File: src/rtl/demosaic_pkg.sv
// Shared Bayer definitions for the mosaic encoder and the demosaic interpolators.
package demosaic_pkg;

   localparam int unsigned PIX_W_DEF = 10;

   // Phase of the 2x2 tile, named by its top-left and top-right / bottom rows
   typedef enum logic [1:0] {
      RGGB = 2'd0,
      GRBG = 2'd1,
      GBRG = 2'd2,
      BGGR = 2'd3
   } bayer_pattern_t;

   // Colour at each site index of an RGGB-referenced tile
   localparam logic [1:0] SITE_R  = 2'd0;
   localparam logic [1:0] SITE_GR = 2'd1;
   localparam logic [1:0] SITE_GB = 2'd2;
   localparam logic [1:0] SITE_B  = 2'd3;

   // XOR-ing the parity pair with the phase maps any pattern onto the RGGB site table
   function automatic logic [1:0] site_idx(input logic row_par, input logic col_par,
                                           input bayer_pattern_t pat);
      return {row_par, col_par} ^ 2'(pat);
   endfunction

endpackage

File: src/rtl/bayer_mosaic_encoder_if.sv
// Pixel stream bundle: RGB input side (s_*) and raw mosaic output side (m_*).
interface bayer_mosaic_encoder_if
   import demosaic_pkg::*;
#(
   parameter int unsigned PIX_W = PIX_W_DEF
);
   logic [PIX_W-1:0] s_r;
   logic [PIX_W-1:0] s_g;
   logic [PIX_W-1:0] s_b;
   logic             s_valid;
   logic             s_sof;
   logic             s_eol;
   logic             s_ready;
   logic [PIX_W-1:0] m_data;
   logic             m_valid;
   logic             m_sof;
   logic             m_eol;
   logic             m_ready;

   // Encoder view
   modport slave (
      input  s_r, s_g, s_b, s_valid, s_sof, s_eol, m_ready,
      output s_ready, m_data, m_valid, m_sof, m_eol
   );

   // Source/sink view
   modport master (
      output s_r, s_g, s_b, s_valid, s_sof, s_eol, m_ready,
      input  s_ready, m_data, m_valid, m_sof, m_eol
   );
endinterface

File: src/rtl/mosaic_skid_buf.sv
// Two-entry output buffer; o_ready is registered so i_ready never reaches it combinationally.
module mosaic_skid_buf #(
   parameter int unsigned WIDTH = 12
) (
   input  logic             clk,
   input  logic             rst_n,
   input  logic [WIDTH-1:0] i_data,
   input  logic             i_valid,
   output logic             o_ready,
   output logic [WIDTH-1:0] o_data,
   output logic             o_valid,
   input  logic             i_ready
);
   logic [WIDTH-1:0] r_mem [2];
   logic             r_wptr;
   logic             r_rptr;
   logic [1:0]       r_cnt;
   logic             r_ready;
   logic             w_push;
   logic             w_pop;
   logic [1:0]       w_cnt_nxt;

   // Occupancy bookkeeping
   always_comb begin
      w_push    = i_valid && r_ready;
      w_pop     = (r_cnt != 2'd0) && i_ready;
      w_cnt_nxt = r_cnt + {1'b0, w_push} - {1'b0, w_pop};
   end

   // Storage, pointers and the look-ahead ready flag
   always_ff @(posedge clk or negedge rst_n) begin
      if (!rst_n) begin
         r_mem[0] <= '0;
         r_mem[1] <= '0;
         r_wptr   <= 1'b0;
         r_rptr   <= 1'b0;
         r_cnt    <= 2'd0;
         r_ready  <= 1'b0;
      end else begin
         if (w_push) begin
            r_mem[r_wptr] <= i_data;
            r_wptr        <= ~r_wptr;
         end
         if (w_pop) begin
            r_rptr <= ~r_rptr;
         end
         r_cnt   <= w_cnt_nxt;
         r_ready <= (w_cnt_nxt != 2'd2);
      end
   end

   assign o_data  = r_mem[r_rptr];
   assign o_valid = (r_cnt != 2'd0);
   assign o_ready = r_ready;

endmodule

File: src/rtl/bayer_mosaic_encoder.sv
// Converts an RGB pixel stream into a Bayer raw mosaic with line/frame sanity checks.
module bayer_mosaic_encoder
   import demosaic_pkg::*;
#(
   parameter int unsigned PIX_W     = PIX_W_DEF,
   parameter int unsigned IMG_WIDTH = 1920
) (
   input  logic                 clk,
   input  logic                 rst_n,
   input  logic [1:0]           cfg_pattern,
   bayer_mosaic_encoder_if.slave bus,
   input  logic                 err_clr,
   output logic                 err_width,
   output logic                 err_sof,
   output logic [15:0]          frame_cnt
);
   localparam int unsigned      CNT_W    = $clog2(IMG_WIDTH) + 1;
   localparam logic [CNT_W-1:0] LAST_COL = CNT_W'(IMG_WIDTH - 1);
   localparam logic [CNT_W-1:0] CNT_ONE  = CNT_W'(1);

   logic [CNT_W-1:0] r_col_cnt;
   logic             r_col_par;
   logic             r_row_par;
   bayer_pattern_t   r_pat;
   logic             r_err_width;
   logic             r_err_sof;
   logic [15:0]      r_frame_cnt;

   logic             w_s_ready;
   logic             w_in_fire;
   bayer_pattern_t   w_pat;
   logic [CNT_W-1:0] w_cur_cnt;
   logic             w_cur_col;
   logic             w_cur_row;
   logic             w_last;
   logic             w_line_end;
   logic [1:0]       w_idx;
   logic [PIX_W-1:0] w_pix;
   logic             w_set_width;
   logic             w_set_sof;
   logic [PIX_W+1:0] w_out;

   // Position of the current beat: a sof beat always sits at row 0 / col 0
   always_comb begin
      w_in_fire   = bus.s_valid && w_s_ready;
      w_pat       = bus.s_sof ? bayer_pattern_t'(cfg_pattern) : r_pat;
      w_cur_cnt   = bus.s_sof ? '0 : r_col_cnt;
      w_cur_col   = bus.s_sof ? 1'b0 : r_col_par;
      w_cur_row   = bus.s_sof ? 1'b0 : r_row_par;
      w_last      = (w_cur_cnt == LAST_COL);
      // A full-length line without eol is closed as if eol had been seen
      w_line_end  = bus.s_eol || w_last;
      w_idx       = site_idx(w_cur_row, w_cur_col, w_pat);
      w_set_width = w_in_fire && (bus.s_eol != w_last);
      w_set_sof   = w_in_fire && bus.s_sof && (r_col_cnt != '0);
   end

   // Site select: pass the chosen channel through untouched
   always_comb begin
      w_pix = bus.s_g;
      case (w_idx)
         SITE_R:  w_pix = bus.s_r;
         SITE_B:  w_pix = bus.s_b;
         default: w_pix = bus.s_g;
      endcase
   end

   // Line/frame tracking and sticky error flags
   always_ff @(posedge clk or negedge rst_n) begin
      if (!rst_n) begin
         r_col_cnt   <= '0;
         r_col_par   <= 1'b0;
         r_row_par   <= 1'b0;
         r_pat       <= RGGB;
         r_err_width <= 1'b0;
         r_err_sof   <= 1'b0;
         r_frame_cnt <= 16'd0;
      end else begin
         if (w_in_fire) begin
            r_pat <= w_pat;
            if (w_line_end) begin
               r_col_cnt <= '0;
               r_col_par <= 1'b0;
               r_row_par <= ~w_cur_row;
            end else begin
               r_col_cnt <= w_cur_cnt + CNT_ONE;
               r_col_par <= ~w_cur_col;
               r_row_par <= w_cur_row;
            end
            if (bus.s_sof) begin
               r_frame_cnt <= r_frame_cnt + 16'd1;
            end
         end
         // A set on the same cycle as err_clr takes priority
         if (w_set_width) begin
            r_err_width <= 1'b1;
         end else if (err_clr) begin
            r_err_width <= 1'b0;
         end
         if (w_set_sof) begin
            r_err_sof <= 1'b1;
         end else if (err_clr) begin
            r_err_sof <= 1'b0;
         end
      end
   end

   mosaic_skid_buf #(
      .WIDTH (PIX_W + 2)
   ) u_skid (
      .clk     (clk),
      .rst_n   (rst_n),
      .i_data  ({w_pix, bus.s_sof, bus.s_eol}),
      .i_valid (bus.s_valid),
      .o_ready (w_s_ready),
      .o_data  (w_out),
      .o_valid (bus.m_valid),
      .i_ready (bus.m_ready)
   );

   assign bus.s_ready = w_s_ready;
   assign bus.m_data  = w_out[PIX_W+1:2];
   assign bus.m_sof   = w_out[1];
   assign bus.m_eol   = w_out[0];
   assign err_width   = r_err_width;
   assign err_sof     = r_err_sof;
   assign frame_cnt   = r_frame_cnt;

endmodule

File: src/flat_wrapper.sv
// flat-port wrapper written by rule: the top's interface ports become plain ports
module bayer_mosaic_encoder_flat import demosaic_pkg::*;
#(
   parameter int unsigned PIX_W     = PIX_W_DEF,
   parameter int unsigned IMG_WIDTH = 1920
)
  (clk, rst_n, cfg_pattern, err_clr, err_width, err_sof, frame_cnt, bus_s_r, bus_s_g, bus_s_b, bus_s_valid, bus_s_sof, bus_s_eol, bus_m_ready, bus_s_ready, bus_m_data, bus_m_valid, bus_m_sof, bus_m_eol);
  bayer_mosaic_encoder_if #(.PIX_W(PIX_W)) bus_i ();
  input  logic clk;
  input  logic rst_n;
  input  logic [1:0] cfg_pattern;
  input  logic err_clr;
  output logic err_width;
  output logic err_sof;
  output logic [15:0] frame_cnt;
  input wire logic [$bits(bus_i.s_r)-1:0] bus_s_r;
  input wire logic [$bits(bus_i.s_g)-1:0] bus_s_g;
  input wire logic [$bits(bus_i.s_b)-1:0] bus_s_b;
  input wire logic [$bits(bus_i.s_valid)-1:0] bus_s_valid;
  input wire logic [$bits(bus_i.s_sof)-1:0] bus_s_sof;
  input wire logic [$bits(bus_i.s_eol)-1:0] bus_s_eol;
  input wire logic [$bits(bus_i.m_ready)-1:0] bus_m_ready;
  output wire logic [$bits(bus_i.s_ready)-1:0] bus_s_ready;
  output wire logic [$bits(bus_i.m_data)-1:0] bus_m_data;
  output wire logic [$bits(bus_i.m_valid)-1:0] bus_m_valid;
  output wire logic [$bits(bus_i.m_sof)-1:0] bus_m_sof;
  output wire logic [$bits(bus_i.m_eol)-1:0] bus_m_eol;
  assign bus_i.s_r = bus_s_r;
  assign bus_i.s_g = bus_s_g;
  assign bus_i.s_b = bus_s_b;
  assign bus_i.s_valid = bus_s_valid;
  assign bus_i.s_sof = bus_s_sof;
  assign bus_i.s_eol = bus_s_eol;
  assign bus_i.m_ready = bus_m_ready;
  assign bus_s_ready = bus_i.s_ready;
  assign bus_m_data = bus_i.m_data;
  assign bus_m_valid = bus_i.m_valid;
  assign bus_m_sof = bus_i.m_sof;
  assign bus_m_eol = bus_i.m_eol;
  bayer_mosaic_encoder #(.PIX_W(PIX_W), .IMG_WIDTH(IMG_WIDTH)) u_core (.clk(clk), .rst_n(rst_n), .cfg_pattern(cfg_pattern), .bus(bus_i), .err_clr(err_clr), .err_width(err_width), .err_sof(err_sof), .frame_cnt(frame_cnt));
endmodule
File: config.mk
export PLATFORM = ihp-sg13g2
export DESIGN_NAME = bayer_mosaic_encoder_flat
export DESIGN_NICKNAME = d
export VERILOG_FILES = /design/src/rtl/demosaic_pkg.sv /design/src/rtl/bayer_mosaic_encoder_if.sv /design/src/rtl/mosaic_skid_buf.sv /design/src/rtl/bayer_mosaic_encoder.sv /design/src/flat_wrapper.sv
export SDC_FILE = /design/constraint.sdc
export NUM_CORES = 1
export LEC_CHECK = 0
export ABC_AREA = 1
export BUFFER_PORTS_ARGS = -buffer_cell sg13g2_buf_4
export CORE_MARGIN = 22
export CORE_UTILIZATION = 40
export CTS_CLUSTER_DIAMETER = 200
export CTS_CLUSTER_SIZE = 8
export DETAILED_ROUTE_END_ITERATION = 8
export MAX_ROUTING_LAYER = Metal4
export PLACE_DENSITY_LB_ADDON = 0.3
export SYNTH_ARGS = -nofsm -noshare
export SYNTH_HDL_FRONTEND = slang
export SYNTH_SLANG_ARGS = --single-unit
File: constraint.sdc
create_clock -name clk -period 2.27 [get_ports clk]
set_clock_uncertainty 0.15 [all_clocks]
set_input_delay 0.1135 -clock clk [delete_from_list [all_inputs] [get_ports clk]]
set_output_delay 0.1135 -clock clk [all_outputs]
set_load 0.01 [all_outputs]
File: ihp-sg13g2_excerpts/config.mk
# Excerpt of ihp-sg13g2/config.mk
# The design's config.mk overrides what is set with ?=.
export DONT_USE_CELLS += \
sg13g2_lgcp_1 \
sg13g2_sighold \
sg13g2_slgcp_1 \
sg13g2_dfrbp_2
export MIN_ROUTING_LAYER    ?= Metal2
export MAX_ROUTING_LAYER    ?= Metal5
File: ihp-sg13g2_excerpts/tech.lef
# Excerpt of ihp-sg13g2/lef/sg13g2_tech.lef
LAYER Metal1
  TYPE ROUTING ;
  DIRECTION HORIZONTAL ;
  PITCH 0.42 ;
  WIDTH 0.16 ;
END Metal1
LAYER Metal2
  TYPE ROUTING ;
  DIRECTION VERTICAL ;
  PITCH 0.48 ;
  WIDTH 0.20 ;
END Metal2
LAYER Metal3
  TYPE ROUTING ;
  DIRECTION HORIZONTAL ;
  PITCH 0.42 ;
  WIDTH 0.20 ;
END Metal3
LAYER Metal4
  TYPE ROUTING ;
  DIRECTION VERTICAL ;
  PITCH 0.48 ;
  WIDTH 0.20 ;
END Metal4
LAYER Metal5
  TYPE ROUTING ;
  DIRECTION HORIZONTAL ;
  PITCH 0.42 ;
  WIDTH 0.20 ;
END Metal5
# Excerpt of ihp-sg13g2/lef/sg13g2_stdcell.lef
SITE CoreSite
  CLASS CORE ;
  SIZE 0.48 BY 3.78 ;
END CoreSite
File: ihp-sg13g2_excerpts/setRC.tcl
# Excerpt of ihp-sg13g2/setRC.tcl
# kohm/um and pF/um, for estimates until the routed wires are extracted.
set_layer_rc -layer Metal2 -resistance 2.53519E-03 -capacitance 1.69121E-04
set_layer_rc -layer Metal3 -resistance 1.54329E-03 -capacitance 1.82832E-04
set_layer_rc -layer Metal4 -resistance 6.31424E-04 -capacitance 1.66454E-04
set_layer_rc -layer Metal5 -resistance 6.84051E-04 -capacitance 8.57431E-05
set_wire_rc -signal -resistance 2.07259E-03 -capacitance 1.73072E-04
set_wire_rc -clock -resistance 2.48603E-03 -capacitance 1.44812E-04
File: ihp-sg13g2_excerpts/cells.lib
/* Parts of the Liberty data used for synthesis and timing (excerpt, values as in the source). It
   holds, for a selection of cell families, the type with the most instances after synthesis of the
   first run. It also covers part of the worst setup path after layout of the first run. Delay
   tables are given for some arcs of that path. The other tables are samples, cut to their first
   index points. Other cells, attributes and tables are omitted. */
/* ihp-sg13g2/lib/sg13g2_stdcell_typ_1p20V_25C.lib */
library (sg13g2_stdcell_typ_1p20V_25C) {
  delay_model : table_lookup;
  capacitive_load_unit (1,pf);
  leakage_power_unit : "1pW";
  time_unit : "1ns";
  voltage_unit : "1V";
  nom_temperature : 25;
  nom_voltage : 1.2;
  operating_conditions (sg13g2_stdcell_typ_1p20V_25C) {
    process : 1;
    temperature : 25;
    voltage : 1.2;
  }
  power_lut_template (POWER_7x7ds1) {
    variable_1 : input_transition_time;
    variable_2 : total_output_net_capacitance;
  }
  lu_table_template (TIMING_DELAY_7x7ds1) {
    variable_1 : input_net_transition;
    variable_2 : total_output_net_capacitance;
  }
  power_lut_template (passive_POWER_7x1ds1) {
    variable_1 : input_transition_time;
  }
  cell (sg13g2_dfrbpq_1) {
    area : 48.9888;
    cell_leakage_power : 510.516;
    pin (Q) {
      direction : "output";
      function : "IQ";
    }
    pin (CLK) {
      direction : "input";
      capacitance : 0.00276968;
      rise_capacitance : 0.00296935;
      fall_capacitance : 0.00253673;
      internal_power () {
        rise_power (passive_POWER_7x1ds1) {
          index_1 ("0.0186, 0.0966");
          values ( \
            "0.0110468, 0.0106605" \
          );
        }
      }
    }
    pin (D) {
      direction : "input";
      capacitance : 0.00141962;
      rise_capacitance : 0.00140953;
      fall_capacitance : 0.00142972;
    }
    pin (RESET_B) {
      direction : "input";
      capacitance : 0.00508666;
      rise_capacitance : 0.00509659;
      fall_capacitance : 0.00507838;
    }
    ff (IQ,IQN) {
      clear : "RESET_B'";
      clocked_on : "CLK";
      next_state : "D";
    }
  }
  cell (sg13g2_inv_1) {
    area : 5.4432;
    cell_leakage_power : 63.0032;
    pin (Y) {
      direction : "output";
      function : "!(A)";
    }
    pin (A) {
      direction : "input";
      capacitance : 0.00286745;
      rise_capacitance : 0.0029192;
      fall_capacitance : 0.00281571;
    }
  }
  cell (sg13g2_inv_8) {
    area : 18.144;
    pin (Y) {
      direction : "output";
      function : "!(A)";
      timing () {
        related_pin : "A";
        timing_sense : negative_unate;
        timing_type : combinational;
        cell_rise (TIMING_DELAY_7x7ds1) {
          index_1 ("0.0186, 0.0966, 0.174, 0.3294, 0.6408, 1.263, 2.5074");
          index_2 ("0.001, 0.1872, 0.312, 0.5184, 0.864, 1.44, 2.4");
          values ( \
            "0.0163317, 0.0846279, 0.12808, 0.199868, 0.319812, 0.520044, 0.853016", \
            "0.0300496, 0.127015, 0.172225, 0.244338, 0.364367, 0.565383, 0.897713", \
            "0.0366033, 0.160663, 0.211124, 0.285928, 0.406703, 0.606652, 0.940107", \
            "0.0441293, 0.212411, 0.276005, 0.363332, 0.492021, 0.694798, 1.02802", \
            "0.0523154, 0.28743, 0.373348, 0.487656, 0.642536, 0.864862, 1.20697", \
            "0.0593359, 0.384414, 0.507394, 0.663035, 0.869787, 1.14378, 1.53119", \
            "0.062054, 0.504316, 0.679407, 0.904246, 1.1909, 1.56416, 2.05753" \
          );
        }
      }
    }
    pin (A) {
      direction : "input";
      capacitance : 0.0224507;
      rise_capacitance : 0.0228521;
      fall_capacitance : 0.0220493;
    }
  }
  cell (sg13g2_nand2_1) {
    area : 7.2576;
    cell_leakage_power : 81.2456;
    pin (Y) {
      direction : "output";
      function : "!(A*B)";
    }
    pin (A) {
      direction : "input";
      capacitance : 0.00288593;
      rise_capacitance : 0.00292764;
      fall_capacitance : 0.00284422;
    }
    pin (B) {
      direction : "input";
      capacitance : 0.00297812;
      rise_capacitance : 0.00309603;
      fall_capacitance : 0.0028602;
    }
  }
  cell (sg13g2_o21ai_1) {
    area : 9.072;
    cell_leakage_power : 126.64;
    pin (Y) {
      direction : "output";
      function : "!((A1+A2)*B1)";
      timing () {
        related_pin : "A2";
        timing_sense : negative_unate;
        timing_type : combinational;
        cell_fall (TIMING_DELAY_7x7ds1) {
          index_1 ("0.0186, 0.0966, 0.174, 0.3294, 0.6408, 1.263, 2.5074");
          index_2 ("0.001, 0.0234, 0.039, 0.0648, 0.108, 0.18, 0.3");
          values ( \
            "0.0393224, 0.133673, 0.19786, 0.304057, 0.481726, 0.777599, 1.27088", \
            "0.0625656, 0.168741, 0.233757, 0.340186, 0.518086, 0.81456, 1.30742", \
            "0.0752713, 0.197652, 0.26575, 0.373535, 0.551716, 0.848064, 1.34173", \
            "0.0903018, 0.244209, 0.320506, 0.435625, 0.617644, 0.914489, 1.40805", \
            "0.105905, 0.314431, 0.408094, 0.540585, 0.739224, 1.04678, 1.54334", \
            "0.119384, 0.412472, 0.536391, 0.703169, 0.938571, 1.28172, 1.80436", \
            "0.127418, 0.532428, 0.707497, 0.935265, 1.23622, 1.65535, 2.25106" \
          );
        }
      }
      internal_power () {
        related_pin : "B1";
        rise_power (POWER_7x7ds1) {
          index_1 ("0.0186, 0.0966, 0.174");
          index_2 ("0.001, 0.0234");
          values ( \
            "0.00172614, 0.00224959", \
            "0.00156982, 0.00200902", \
            "0.00172095, 0.00186158" \
          );
        }
      }
    }
    pin (A1) {
      direction : "input";
      capacitance : 0.00337155;
      rise_capacitance : 0.00346418;
      fall_capacitance : 0.00327892;
    }
    pin (A2) {
      direction : "input";
      capacitance : 0.0033406;
      rise_capacitance : 0.00352754;
      fall_capacitance : 0.00315366;
    }
    pin (B1) {
      direction : "input";
      capacitance : 0.00320963;
      rise_capacitance : 0.00329962;
      fall_capacitance : 0.00311964;
    }
  }
  cell (sg13g2_xnor2_1) {
    area : 14.5152;
    cell_leakage_power : 194.767;
    pin (Y) {
      direction : "output";
      function : "!(A^B)";
    }
    pin (A) {
      direction : "input";
      capacitance : 0.00562179;
      rise_capacitance : 0.00565498;
      fall_capacitance : 0.0055886;
    }
    pin (B) {
      direction : "input";
      capacitance : 0.00508831;
      rise_capacitance : 0.00510961;
      fall_capacitance : 0.00506701;
    }
  }
}
== Yosys cells after proc, flatten, opt, wreduce, memory -nomap -nowiden ==
Cells that the tools add are included.
Word-level totals
  flip-flop bits (word level): 63
  bits in latches: 0
  bits in writable memories: 0
  memory bits (read-only): 0
  input port bits: 39
  output and inout bits: 32
  memories: 0
Cells by class
  add/sub/neg operators: 4
  $mul: 0
  divide/modulo/power cells: 0
  magnitude comparators: 3
  equality and inequality tests: 4
  shift-type cells: 0
  multiplexer cells: 17
  bitwise logic cells: 7
  reduce and logical (&&, ||, !) cells: 13
Operator list (number)
  $mux W12: 6
  $bwmux W24: 1
  $pmux W10 S2: 1
  $add A16 B1 Y16 const B: 1
  $add A12 B1 Y12 const B: 1
  $demux W12 S1: 1
  $eq A12 B11 Y1 const B: 1
  $reduce_bool A12 Y1: 1
  $mux W1: 7
  $logic_and A1 B1 Y1: 6
  $reduce_bool A2 Y1: 3
  $ge A2 B2 Y1 const B: 2
  $not A1 Y1: 4
  $not A1 Y2: 2
  $add A2 B1 Y2: 1
  $eq A2 B2 Y1 const B: 1
  $logic_not A2 Y1: 1
  $lt A2 B1 Y1 const B: 1
  $mux W2: 1
  $ne A2 B2 Y1 const B: 1
  $reduce_and A2 Y1: 1
  $sub A2 B1 Y2: 1
  $xor A2 B2 Y2: 1
  $logic_or A1 B1 Y1: 1
  $ne A1 B1 Y1: 1

== Logic depth before layout (Yosys ltp) ==
Gate-level depths: netlist of the first run.
  depth in word-level cells: 6
  gate-level depth with buffers: 13

== Modules after synthesis ==
From an unflattened synthesis of the first run, not the netlist that was laid out.
Unflattened totals
  cells, all modules: 365
  area, all modules: 5823.8 µm²
By module, submodules not included
  bayer_mosaic_encoder: times used 1, cells an instance 229, area each 3359.9 µm², seq. area each 1665.6 µm²
  mosaic_skid_buf: times used 1, cells an instance 136, area each 2464.0 µm², seq. area each 1420.7 µm²

== Worst setup path after synthesis of the first run ==
Ideal clock, no wire load.
  kind: flip-flop to flip-flop
  start: reg u_core.u_skid.r_ready (netlist: u_core.u_skid.o_ready)
  end: reg u_core.r_frame_cnt[12] (netlist: u_core.frame_cnt[12])
  data arrival time: 1359 ps
  setup slack: 638 ps
  stages on the path, launching flop included: 13
  path through: dfrbpq_1 > nand2_2 > inv_4 > nand2_2 > nor3_2 > nand3_1 > nor2b_2 > nand3_1 > nor2_2 > nand2_2 > nor2b_2 > nand2_1 > xnor2_1
Between the ends
  cells in the longest elaborated chain, start to end: 2
Ends and longest elaborated chain
  start: declaration: line mosaic_skid_buf.sv:18  | logic r_ready;
  start signal: assignment: line mosaic_skid_buf.sv:48  | r_ready <= (w_cnt_nxt != 2'd2);
  $logic_and A1 B1 Y1: line bayer_mosaic_encoder.sv:45  | w_in_fire = bus.s_valid && w_s_ready;
  $reduce_and A2 Y1 (no line)
  end signal: assignment: line bayer_mosaic_encoder.sv:91  | r_frame_cnt <= r_frame_cnt + 16'd1;
  end: declaration: line bayer_mosaic_encoder.sv:27  | logic [15:0] r_frame_cnt;
No other way between the ends.
A chain may end at the register's enable or synchronous reset.

== Worst setup path in the final report of the first run ==
  start: in bus_s_sof
  end: reg u_core.u_skid.r_mem[2] (netlist bit)
Between the ends
  cells in the longest elaborated chain, start to end: 5
  elaborated cells between the ends (all ways): 8
  those cells by class: eq/ne (1); mux (5); bitwise (1); reduce/logical (1)
Ends and longest elaborated chain
  start: declaration: line flat_wrapper.sv:20  | input wire logic [$bits(bus_i.s_sof)-1:0] bus_s_sof;
  $mux W1 (tied with other cells): line bayer_mosaic_encoder.sv:48  | w_cur_col = bus.s_sof ? 1'b0 : r_col_par;
  $xor A2 B2 Y2 (*): line demosaic_pkg.sv:23  | return {row_par, col_par} ^ 2'(pat);
  $eq A2 B2 Y1 or $logic_not A2 Y1 (tied branches): line bayer_mosaic_encoder.sv:61  | case (w_idx)
  $pmux W10 S2 (*): line bayer_mosaic_encoder.sv:61
  $bwmux W24 (*): line mosaic_skid_buf.sv:41  | r_mem[r_wptr] <= i_data;
  end signal: indexed assignment: line mosaic_skid_buf.sv:41
  end: declaration: line mosaic_skid_buf.sv:14  | logic [WIDTH-1:0] r_mem [2];
Mark *: on every way between the ends. The rest lies on a longest branch, timed or not.

== The excerpt's cells in the synthesized netlist of the first run ==
Instances and area
  dfrbpq_1: number 63, area 3086.3 µm²
  nand2_1: number 59, area 428.2 µm²
  o21ai_1: number 55, area 499.0 µm²
  inv_1: number 50, area 272.2 µm²
  xnor2_1: number 16, area 232.2 µm²
  inv_8: number 1, area 18.1 µm²
  other types (23): number 105, area 1160.8 µm²
  all cells: number 349, area 5696.8 µm²

== Slew, load and delay along the final worst setup path of the first run ==
Loads are pin plus wire capacitance. Wire resistance can move a delay away from a plain table lookup.
Start of the path
  kind: input port to flip-flop
  input arrival: 0.1135 ns
Arc by arc
  dlygate4sd3_1: timing arc A->X, transitions fall->fall, wire delay to the input 0.0000 ns, slew at the input 0.0000 ns, fanout 1, output load 0.0055 pF, cell delay 0.3642 ns
  buf_4: timing arc A->X, transitions fall->fall, wire delay to the input 0.0001 ns, slew at the input 0.0436 ns, fanout 3, output load 0.0293 pF, cell delay 0.0940 ns
  inv_8: timing arc A->Y, transitions fall->rise, wire delay to the input 0.0003 ns, slew at the input 0.0364 ns, fanout 7, output load 0.0349 pF, cell delay 0.0328 ns
  nand2_1: timing arc A->Y, transitions rise->fall, wire delay to the input 0.0005 ns, slew at the input 0.0274 ns, fanout 3, output load 0.0124 pF, cell delay 0.0814 ns
  nand3_1: timing arc A->Y, transitions fall->rise, wire delay to the input 0.0001 ns, slew at the input 0.0811 ns, fanout 1, output load 0.0037 pF, cell delay 0.0543 ns
  o21ai_1: timing arc B1->Y, transitions rise->fall, wire delay to the input 0.0000 ns, slew at the input 0.0410 ns, fanout 2, output load 0.0107 pF, cell delay 0.0799 ns
  nor2_1: timing arc B->Y, transitions fall->rise, wire delay to the input 0.0001 ns, slew at the input 0.0806 ns, fanout 7, output load 0.0320 pF, cell delay 0.2453 ns
  nand2b_1: timing arc A_N->Y, transitions rise->rise, wire delay to the input 0.0003 ns, slew at the input 0.2742 ns, fanout 3, output load 0.0154 pF, cell delay 0.1691 ns
  buf_1: timing arc A->X, transitions rise->rise, wire delay to the input 0.0002 ns, slew at the input 0.0828 ns, fanout 8, output load 0.0415 pF, cell delay 0.1934 ns
  o21ai_1: timing arc A2->Y, transitions rise->fall, wire delay to the input 0.0006 ns, slew at the input 0.1742 ns, fanout 1, output load 0.0058 pF, cell delay 0.1014 ns
  dlygate4sd3_1: timing arc A->X, transitions fall->fall, wire delay to the input 0.0001 ns, slew at the input 0.0606 ns, fanout 2, output load 0.0098 pF, cell delay 0.4126 ns
  mux2_1: timing arc A1->X, transitions fall->fall, wire delay to the input 0.0001 ns, slew at the input 0.0565 ns, fanout 1, output load 0.0034 pF, cell delay 0.1206 ns
End of the path
  data arrival time: 2.0651 ns
  data required time: 2.3297 ns
  setup slack: 0.2647 ns

==> summary.txt, run 1 <==
Floorplan
  • Tapcell count: 0
  • Rows: 31
  • Core ar.: ~14000 um2
  • Ports placed on the boundary: around 70
  • Initial standard-cell utilization of the core: roughly two fifths
  • Die width: about 160 um
  • Die Outline Area: about 27000 um2
  • Overall die height: 163.3 um

Yosys
  • Average cell area after synthesis: roughly 16 um2
  • Dominant register cell in the synthesized netlist: sg13g2_dfrbpq_1
  • Area share of the leading cell type in the synthesized netlist: 54.18%
  • Commonest cells in the synthesized netlist: 63 x sg13g2_dfrbpq_1, 59 x sg13g2_nand2_1, 55 x sg13g2_o21ai_1, 50 x sg13g2_inv_1, 16 x sg13g2_xnor2_1
  • #FFs+latches synth: 63
  • Post-Synthesis Cell Area: between 5000 and 6000 um2
  • Distinct cell type count of the synthesized netlist: 29
  • Sequential fraction of the synthesis area: a little over half
  • Top post-synthesis cells by area: sg13g2_dfrbpq_1 54%, sg13g2_o21ai_1 8.8%, sg13g2_nand2_1 7.5%
  • Largest area contributor in the synthesized netlist: sg13g2_dfrbpq_1
  • Yosys warns: 1
  • Library cell with the highest instance count after synthesis: sg13g2_dfrbpq_1
  • Number of nets in the synthesized netlist: 388
  • Number of instances in the synthesized netlist: ~350

STA
  • Smallest hold slack: about 0.13 ns
  • Final Hold Fails: 0
  • Accumulated negative setup slack: 0 ns
  • Headroom to the max-slew limit: a little under nine tenths
  • Min cycle time layout: 2.005 ns
  • Fmax: ~500 MHz
  • Period Utilization, post-route: between 80% and 90%
  • Max-slew violation count: 0
  • RSZ-0062 raised after global routing: false
  • Pins over their fanout limit: 1
  • Pin slew with the least headroom to its limit: approximately 0.35 ns
  • Final setup fails: 0

Cells and area
  • Fraction of layout instances using a drive strength above 1: a little over a fifth
  • Number of inserted filler cells in the final layout: approximately 760
  • Area added between synthesis and finish: 34.52%
  • Final instance area: between 7000 and 8000 um2
  • Post-layout nets: slightly above 500
  • Finished Core Util: a little over half
  • Diodes inserted: 0

CTS
  • Total clock sinks: 63
  • CTS tree: built
  • Clock Root Buffer: sg13g2_buf_4
  • TritonCTS buffer count: 17
  • Clock Tree Buf Depth: 2
  • H-tree Lvls: 4
  • Insertion delay to the later sink of the worst-skew pair: between 0.3 and 0.4 ns
  • Clock input transition at the sequential cells of the worst setup and hold paths: 0.03 ns
  • Post-CTS setup buffers: 0
  • Number of gates given a new drive strength after cts: 0

Setup path
  • Delay-heaviest family, CP: buffers and inverters
  • R2R Path End: u_core.u_skid.r_mem[2]
  • Largest stage delay, worst path: between 0.4 and 0.5 ns
  • Crit path buf inv count: 5
  • Critical path arrival: between 2 and 2.5 ns
  • Data required time of the worst path: approximately 2.3 ns
  • Flop-to-flop setup slack: 0.35 ns
  • Type of element launching the critical path: primary input
  • CP cell instances: dlygate4sd3_1 -> buf_4 -> inv_8 -> nand2_1 -> nand3_1 -> o21ai_1 -> nor2_1 -> nand2b_1 -> buf_1 -> o21ai_1 -> dlygate4sd3_1 -> mux2_1
  • Critical path's slowest cell: sg13g2_dlygate4sd3_1
  • Launching point of the worst reg2reg path: u_core.r_col_par
  • Depth of the worst register-to-register path: 9
  • CP max FO: 8
  • Start-to-end type of the worst setup path: primary input to flip-flop
  • Kind of end point of the critical path: flip-flop

Routing
  • Avg Vias per Cell: between 5 and 6
  • Via count: between 2000 and 3000
  • First DRT Iteration DRCs: 99
  • First-pass iteration count of the detailed router: 4
  • Remaining routing DRC violations: 0
  • Antenna violation net count after detailed routing: 0
  • Detailed-route wire length per cell: 22.91 um
  • Final routed wirelength across all metal layers: approximately 11000 um

Status
  • Violated checks: fanout limit
  • Run status: finished, violations left

Power
  • Worst IR Drop VDD: ~14 mV
  • Power per Cell Area: between 500 and 600 nW/um2
  • Static Leakage: 451.8 nW

Placement
  • Buffers on Ports: 70
  • Final weighted congestion in routability-driven placement: approximately 0.7
  • Placement-stage cell area: a little under 7000 um2
  • HPWL after detailed placement: 8615 um

Min path
  • Origin of the worst min-delay path: u_core.frame_cnt[15]
  • Min-Delay Path Class: flip-flop to flip-flop
  • Hold Path Stages: 1
  • Worst min-delay path endpoint: u_core.frame_cnt[15]

Global routing
  • Initial antenna violation count: 0
  • Wire length of the first global-routing pass: 17520 um
  • Pin count of the biggest net entering global routing: 17
  • Number of global-route vias before repair: 2863
  • Global route total overflow: 0
  • Total GRT Usage: about 8.1%

Flow run
  • Max_cap viols: 0
## where the power goes
group	internal (W)	total [W]	switching (W)
registers	0.00199	0.00210	0.000116
clock network	0.000531	0.000829	0.000298
logic	0.000652	0.00119	0.000543
total	0.00317	0.00413	0.000957
## sequential cells by signal (all words and copies together), names as in the netlist
register and cells:
u_core.err_sof 1, u_core.err_width 1, u_core.frame_cnt 16, u_core.r_col_cnt 12, u_core.r_col_par 1, u_core.r_pat 2
u_core.r_row_par 1, u_core.u_skid.o_ready 1, u_core.u_skid.r_cnt 2, u_core.u_skid.r_mem 24, u_core.u_skid.r_rptr 1, u_core.u_skid.r_wptr 1
## worst max path at each step
stage | from | endpoint | slack (ns) | cells past startpoint
after detailed placement | bus_s_sof | u_core.frame_cnt[12] | 0.38 | 12
after global placement | bus_s_sof | u_core.frame_cnt[12] | 0.49 | 12
final | bus_s_sof | u_core.u_skid.r_mem[2] | 0.26 | 12
after CTS | bus_s_sof | u_core.u_skid.r_mem[7] | 0.28 | 12
after global routing | bus_s_sof | u_core.u_skid.r_mem[2] | 0.14 | 12
after floorplan | u_core.u_skid.o_ready | u_core.frame_cnt[12] | 0.64 | 12
## final cells by class
cell class | count | area (um2) | share of cell area [%]
Clock buffer | 17 | 391.9 | 5.114
Clock inverter | 1 | 5.443 | 0.07102
Inverter | 52 | 301.2 | 3.930
Multi-Input combinational cell | 223 | 2214 | 28.88
Sequential cell | 63 | 3086 | 40.27
Timing Repair Buffer | 123 | 1666 | 21.73
## stage by stage
stage | cells | worst slack, ns | total power (W)
global placement | 432 | 0.4875 | 0.003192
CTS | 479 | 0.2816 | 0.004169
detailed placement | 432 | 0.3798 | 0.003207
finish | 479 | 0.2647 | 0.004128
floorplan | 349 | 0.6378 | 0.002709
global route | 479 | 0.1380 | 0.004355
## cells by family after synthesis
logic type                count (synthesis)  share of synthesized area, %
DFF                                      63                         54.18
xor gates and xnor gates                 20                         5.096
and+or+nand+nor                         116                         17.29
muxes                                    14                         4.459
buffers and inverters                    63                         6.975
AOI/OAI and AO/OA                        73                         12.00
## what timing repair did
action | CTS | global route
hold endpoints to repair | 40 | 0
setup endpoints to repair | 0 | 0
hold buffers | 29 | 0
## layer usage
metal	vias to the layer above	wire [um]	GRT usage, %
Metal3	21	5470	10.17
Metal1	1458	-	-
Metal4	0	124	0
Metal2	1181	5378	13.40
Metal5	-	0	-
## cells in the final DEF (no fill, tap or decap), types with 3 or more instances in the layout
cell type             count
sg13g2_buf_4             71
sg13g2_dfrbpq_1          63
sg13g2_nand2_1           59
sg13g2_o21ai_1           55
sg13g2_inv_1             51
sg13g2_dlygate4sd3_1     29
sg13g2_buf_1             23
sg13g2_xnor2_1           16
sg13g2_buf_8             16
sg13g2_nand3_1           15
sg13g2_mux2_1            14
sg13g2_a22oi_1           10
sg13g2_nor2_1             9
sg13g2_a21oi_1            7
sg13g2_nor3_1             5
sg13g2_nand2_2            4
sg13g2_nand4_1            4
sg13g2_xor2_1             4
sg13g2_nand2b_1           3
sg13g2_nor4_1             3
sg13g2_nor2b_1            3
Note: power is estimated with default switching activity, not from simulation.
==> run 2: changes to the inputs <==
PLACE_DENSITY = 0.63   (was unset)
PLACE_DENSITY_LB_ADDON = unset   (was 0.3)
==> run 2 against run 1 <==
Compared with the run above: the run still ends with fanout limit unresolved; wire length rose by 4.4%; via count increased by 3.2%; cell count up 0.42%; largest power group unchanged.
==> summary.txt, run 2 (synthesized netlist as in run 1, its figures left out) <==
Power
  • Int Pwr: between 0.003 and 0.004 W
  • Power after layout: between 0.004 and 0.005 W
  • Net switching fraction of the power: 23.34%
  • Static Leakage: 448.8 nW
  • Relative contribution of the clock network to total power: 20.2%
  • Worst IR Drop VDD: roughly 8.7 mV
  • Net Switching: just under 0.001 W
  • Power per Cell Area: 539.8 nW/um2
  • Seq pwr share: 50.9%
  • Combinational Power Share: around 29%

CTS
  • TritonCTS buffer count: 17
  • CTS tree: built
  • Clock Root Buffer: sg13g2_buf_4
  • Clock input transition at the sequential cells of the worst setup and hold paths: about 0.03 ns
  • Post-CTS setup buffers: 0
  • Clock Tree Buf Depth: 2
  • Insertion delay to the later sink of the worst-skew pair: 0.33 ns
  • H-tree Lvls: 4
  • Number of gates given a new drive strength after cts: 0
  • Total clock sinks: 63

Routing
  • Antenna violation net count after detailed routing: 0
  • Remaining routing DRC violations: 0
  • Avg Vias per Cell: between 5 and 6
  • Via count: ~2700
  • First-pass iteration count of the detailed router: 4
  • Final routed wirelength across all metal layers: approximately 11000 um
  • Detailed-route wire length per cell: roughly 24 um
  • First DRT Iteration DRCs: 146

Global routing
  • Global route total overflow: 0
  • Initial antenna violation count: 0
  • Wire length of the first global-routing pass: ~19000 um
  • Total GRT Usage: about 8.6%
  • Pin count of the biggest net entering global routing: 17
  • Number of global-route vias before repair: about 2900

Floorplan
  • Die Outline Area: about 27000 um2
  • Overall die height: between 150 and 200 um
  • Rows: 31
  • Initial standard-cell utilization of the core: just over 40%
  • Die width: about 160 um
  • Ports placed on the boundary: 71
  • Tapcell count: 0
  • Core ar.: 13950 um2

Placement
  • Dpl cells: 433
  • HPWL after detailed placement: around 8700 um
  • Final weighted congestion in routability-driven placement: ~0.70
  • Buffers on Ports: 70

Cells and area
  • Area added between synthesis and finish: 34.94%
  • Register containing the most flip-flops in the final layout: u_core.u_skid.r_mem
  • Non-filler cells, final: between 400 and 500
  • Commonest cells after routing, fill and taps aside: 71 x sg13g2_buf_4, 63 x sg13g2_dfrbpq_1, 59 x sg13g2_nand2_1
  • Diodes inserted: 0
  • Number of flip-flops in the largest register: 24
  • Fraction of layout instances using a drive strength above 1: between 20% and 30%
  • Post-layout nets: 521
  • Most common cell after layout, fill and taps aside: sg13g2_buf_4

STA
  • Accumulated negative setup slack: 0 ns
  • Headroom to the max-slew limit: roughly nine tenths
  • Fmax: between 400 and 500 MHz
  • Pin slew with the least headroom to its limit: about 0.24 ns
  • Smallest hold slack: 0.1352 ns
  • Period Utilization, post-route: roughly 92%
  • RSZ-0062 raised after global routing: false
  • Final Hold Fails: 0
  • Max-slew violation count: 0
  • Final setup fails: 0
  • Pins over their fanout limit: 1
  • Min cycle time layout: between 2 and 2.5 ns

Setup path
  • CP max FO: 8
  • Largest stage delay, worst path: 0.41 ns
  • Start-to-end type of the worst setup path: primary input to flip-flop
  • Kind of end point of the critical path: flip-flop
  • Critical path's slowest cell: sg13g2_dlygate4sd3_1
  • Data required time of the worst path: 2.33 ns
  • CP cell instances: dlygate4sd3_1 -> buf_4 -> buf_1 -> nand2_1 -> nand3_1 -> o21ai_1 -> nor2_1 -> nand2b_1 -> buf_1 -> o21ai_1 -> dlygate4sd3_1 -> mux2_1
  • Type of element launching the critical path: primary input
  • Critical path arrival: roughly 2.1 ns

Flow run
  • Max_cap viols: 0

Min path
  • Min-Delay Path Class: flip-flop to flip-flop

Status
  • Run status: finished, violations left
  • Violated checks: fanout limit
[run 2: critical path: cells and delay by family]
kind	cells	cell delay, ns
compound gates	2	0.17
buf+inv	5	1.26
mux	1	0.12
simple gates	4	0.49
[run 2: power by group through the flow]
stage	combinational (W)	sequential [W]	clock (W)
after floorplan	0.000606	0.00210	0
after global placement	0.00108	0.00212	0
after detailed placement	0.00109	0.00213	0
after CTS	0.00122	0.00211	0.000853
after global routing	0.00133	0.00214	0.000899
final	0.00120	0.00211	0.000837
[run 2: per-layer routing]
layer   global-route usage [%]  wire, um  share of wire, %  vias to the layer above
Metal1                       -         -                 -                     1457
Metal2                   14.93      5743                50                     1249
Metal3                   10.24      5516                48                       39
Metal4                 0.05179       193               1.7                        0
Metal5                       -         0                 0                        -
[run 2: path summary, 6_finish.rpt]
check	slack (ns)	from	end	depth (start not counted)
min in group asynchronous	0.21	rst_n	u_core.frame_cnt[4]	2
min	0.14	u_core.frame_cnt[15]	u_core.frame_cnt[15]	1
max reg2reg	0.44	u_core.r_col_par	u_core.u_skid.r_mem[10]	9
max	0.19	bus_s_sof	u_core.u_skid.r_mem[10]	12
min reg2reg	0.14	u_core.frame_cnt[15]	u_core.frame_cnt[15]	1
max in group asynchronous	1.11	rst_n	u_core.u_skid.r_mem[16]	5
[run 2: repair_timing]
action | CTS | global route
endpoints found under the hold margin | 41 | 0
hold buffers | 30 | 0
endpoints found under the setup margin | 0 | 0
[run 2: final cells by class]
cell class              instances  area (um2)
clock buffers                  17       391.9
clock inverters                 1       5.443
fillers                       769        6261
inverters                      52       301.2
multi-input cells             223        2214
flip-flops and latches         63        3086
repair buffers                125        1689
[run 2: per-stage QoR]
step / cell area (um2) / util (%) / setup slack, ns
global route: 7688 / 55.11 / 0.02266
detailed placement: 6800 / 48.75 / 0.5010
CTS: 7688 / 55.11 / 0.1922
global placement: 6800 / 48.75 / 0.5845
finish: 7688 / 55.11 / 0.1919
floorplan: 5697 / - / 0.6378
==> run 3: changes to the inputs <==
CORE_MARGIN = unset   (was 22)
==> run 3 against run 2 <==
Compared with the run above: the flow still finishes with violations (fanout limit); non-clock buffer count rose by 2; die area fell by 11%; clock power fell by 0.8%; flip-flop and latch count did not move; sequential share of layout area fell by 0.11 points; combinational power barely moved; hold slack improved by 0.011 ns; highest routed layer unchanged.
==> summary.txt, run 3 (synthesized netlist as in run 1, its figures left out) <==
Setup path
  • R2R Path End: u_core.err_width
  • Launching point of the worst reg2reg path: u_core.r_col_cnt[0]
  • Kind of end point of the critical path: flip-flop
  • Critical path arrival: roughly 2.2 ns
  • Type of element launching the critical path: primary input
  • Flop-to-flop setup slack: between 0.3 and 0.4 ns
  • Largest stage delay, worst path: 0.42 ns
  • Depth of the worst register-to-register path: 9
  • Delay-heaviest family, CP: buffers and inverters
  • CP cell instances: dlygate4sd3_1 -> buf_4 -> buf_1 -> nand2_1 -> nand3_1 -> o21ai_1 -> nor2_1 -> nand2b_1 -> buf_1 -> o21ai_1 -> dlygate4sd3_1 -> mux2_1
  • Start-to-end type of the worst setup path: primary input to flip-flop
  • Data required time of the worst path: about 2.3 ns
  • CP max FO: 8
  • Crit path buf inv count: 5
  • Critical path's slowest cell: sg13g2_dlygate4sd3_1

Floorplan
  • Die width: approximately 150 um
  • Initial standard-cell utilization of the core: between 40 and 50%
  • Rows: 31
  • Ports placed on the boundary: between 70 and 80
  • Tapcell count: 0
  • Overall die height: between 150 and 200 um
  • Core ar.: ~14000 um2
  • Die Outline Area: ~24000 um2

Cells and area
  • Fraction of layout instances using a drive strength above 1: a little over a fifth
  • Post-layout nets: 523
  • Register containing the most flip-flops in the final layout: u_core.u_skid.r_mem
  • Finished Core Util: a little under three fifths
  • Number of inserted filler cells in the final layout: 773
  • Diodes inserted: 0
  • Area added between synthesis and finish: 35.32%
  • Number of flip-flops in the largest register: 24
  • Most common cell after layout, fill and taps aside: sg13g2_buf_4
  • Commonest cells after routing, fill and taps aside: 72 x sg13g2_buf_4, 63 x sg13g2_dfrbpq_1, 59 x sg13g2_nand2_1

Routing
  • Final routed wirelength across all metal layers: 11070 um
  • First DRT Iteration DRCs: 126
  • Antenna violation net count after detailed routing: 0
  • First-pass iteration count of the detailed router: 5
  • Detailed-route wire length per cell: between 20 and 25 um
  • Avg Vias per Cell: roughly 5.6
  • Via count: around 2700
  • Remaining routing DRC violations: 0

Power
  • Power after layout: between 0.004 and 0.005 W
  • Worst IR Drop VDD: 7.150 mV
  • Static Leakage: 446.5 nW
  • Power per Cell Area: between 500 and 600 nW/um2

STA
  • Final Hold Fails: 0
  • Min cycle time layout: around 2.1 ns
  • Headroom to the max-slew limit: about nine tenths
  • Accumulated negative setup slack: 0 ns
  • Worst Setup Slack, final: around 0.16 ns
  • Pins over their fanout limit: 1
  • Pin slew with the least headroom to its limit: between 0.2 and 0.25 ns
  • Period Utilization, post-route: 93.15%
  • RSZ-0062 raised after global routing: false
  • Fmax: 472.9 MHz
  • Max-slew violation count: 0
  • Smallest hold slack: ~0.15 ns
  • Final setup fails: 0

Status
  • Violated checks: fanout limit
  • Run status: finished, violations left

CTS
  • Clock Root Buffer: sg13g2_buf_4
  • Number of gates given a new drive strength after cts: 0
  • TritonCTS buffer count: 17
  • CTS tree: built
  • H-tree Lvls: 4
  • Total clock sinks: 63
  • Clock Tree Buf Depth: 2
  • Clock input transition at the sequential cells of the worst setup and hold paths: approximately 0.03 ns
  • Insertion delay to the later sink of the worst-skew pair: about 0.33 ns

Global routing
  • Initial antenna violation count: 0
  • Global route total overflow: 0
  • Pin count of the biggest net entering global routing: 17
  • Total GRT Usage: under 10%
  • Number of global-route vias before repair: 2865
  • Wire length of the first global-routing pass: 18080 um

Placement
  • HPWL after detailed placement: roughly 8400 um
  • Buffers on Ports: 70
  • Final weighted congestion in routability-driven placement: roughly 0.63
  • Pre-CTS WS: roughly 0.5 ns

Min path
  • Worst min-delay path endpoint: u_core.frame_cnt[15]
  • Min-Delay Path Class: flip-flop to flip-flop
  • Hold Path Stages: 1
  • Origin of the worst min-delay path: u_core.frame_cnt[15]

Flow run
  • Max_cap viols: 0
==> run 3: power breakdown <==
| part | internal (W) | switching (W) | total [W] |
|---|---|---|---|
| Clock | 0.000531 | 0.000299 | 0.000830 |
| Sequential | 0.00199 | 0.000115 | 0.00210 |
| Combinational | 0.000651 | 0.000557 | 0.00121 |
| Total | 0.00317 | 0.000971 | 0.00414 |
==> run 3: stage by stage <==
| stage | cells | cell area, um2 |
|---|---|---|
| floorplan | 349 | 5697 |
| global placement | 435 | 6822 |
| detailed placement | 435 | 6822 |
| CTS | 483 | 7709 |
| global route | 483 | 7709 |
| finish | 483 | 7709 |
==> run 3: cell type report <==
class / count / area, um2 / share of cell area, %
Clock inverter: 1 / 5.443 / 0.07060
Multi-Input combinational cell: 223 / 2214 / 28.71
Timing Repair Buffer: 127 / 1711 / 22.19
Sequential cell: 63 / 3086 / 40.03
Clock buffer: 17 / 391.9 / 5.084
Inverter: 52 / 301.2 / 3.907
==> run 3: worst max-delay path by stage <==
stage / startpoint / to / slack [ns] / cells past startpoint
finish: bus_s_sof / u_core.u_skid.r_mem[2] / 0.16 / 12
global route: bus_s_sof / u_core.u_skid.r_mem[2] / 0.04 / 12
CTS: bus_s_sof / u_core.u_skid.r_mem[2] / 0.17 / 12
detailed placement: bus_s_sof / u_core.r_col_cnt[3] / 0.51 / 12
global placement: bus_s_sof / u_core.r_col_cnt[3] / 0.56 / 12
floorplan: u_core.u_skid.o_ready / u_core.frame_cnt[12] / 0.64 / 12
==> run 3: what timing repair did <==
action / in CTS / in global routing
hold buffers: 30 / 0
setup buffers: 0 / 0
hold endpoints to repair: 43 / 0
==> run 3: metal layers <==
layer	part of all wire [%]	vias up	routed length, um	GRT usage (%)
Metal5	0	-	0	-
Metal4	0.85	0	94	0
Metal3	48	31	5286	10.98
Metal2	51	1204	5684	16.52
Metal1	-	1462	-	-
==> run 3: worst reg2reg max path, stage by stage, from the launching register on <==
cell                  delay [ns]
sg13g2_dfrbpq_1             0.19
sg13g2_nand3_1              0.20
sg13g2_nor3_2               0.14
sg13g2_nand2_1              0.13
sg13g2_nor2_2               0.11
sg13g2_nand4_1              0.17
sg13g2_a21oi_1              0.18
sg13g2_o21ai_1              0.10
sg13g2_o21ai_1              0.05
sg13g2_dlygate4sd3_1        0.37
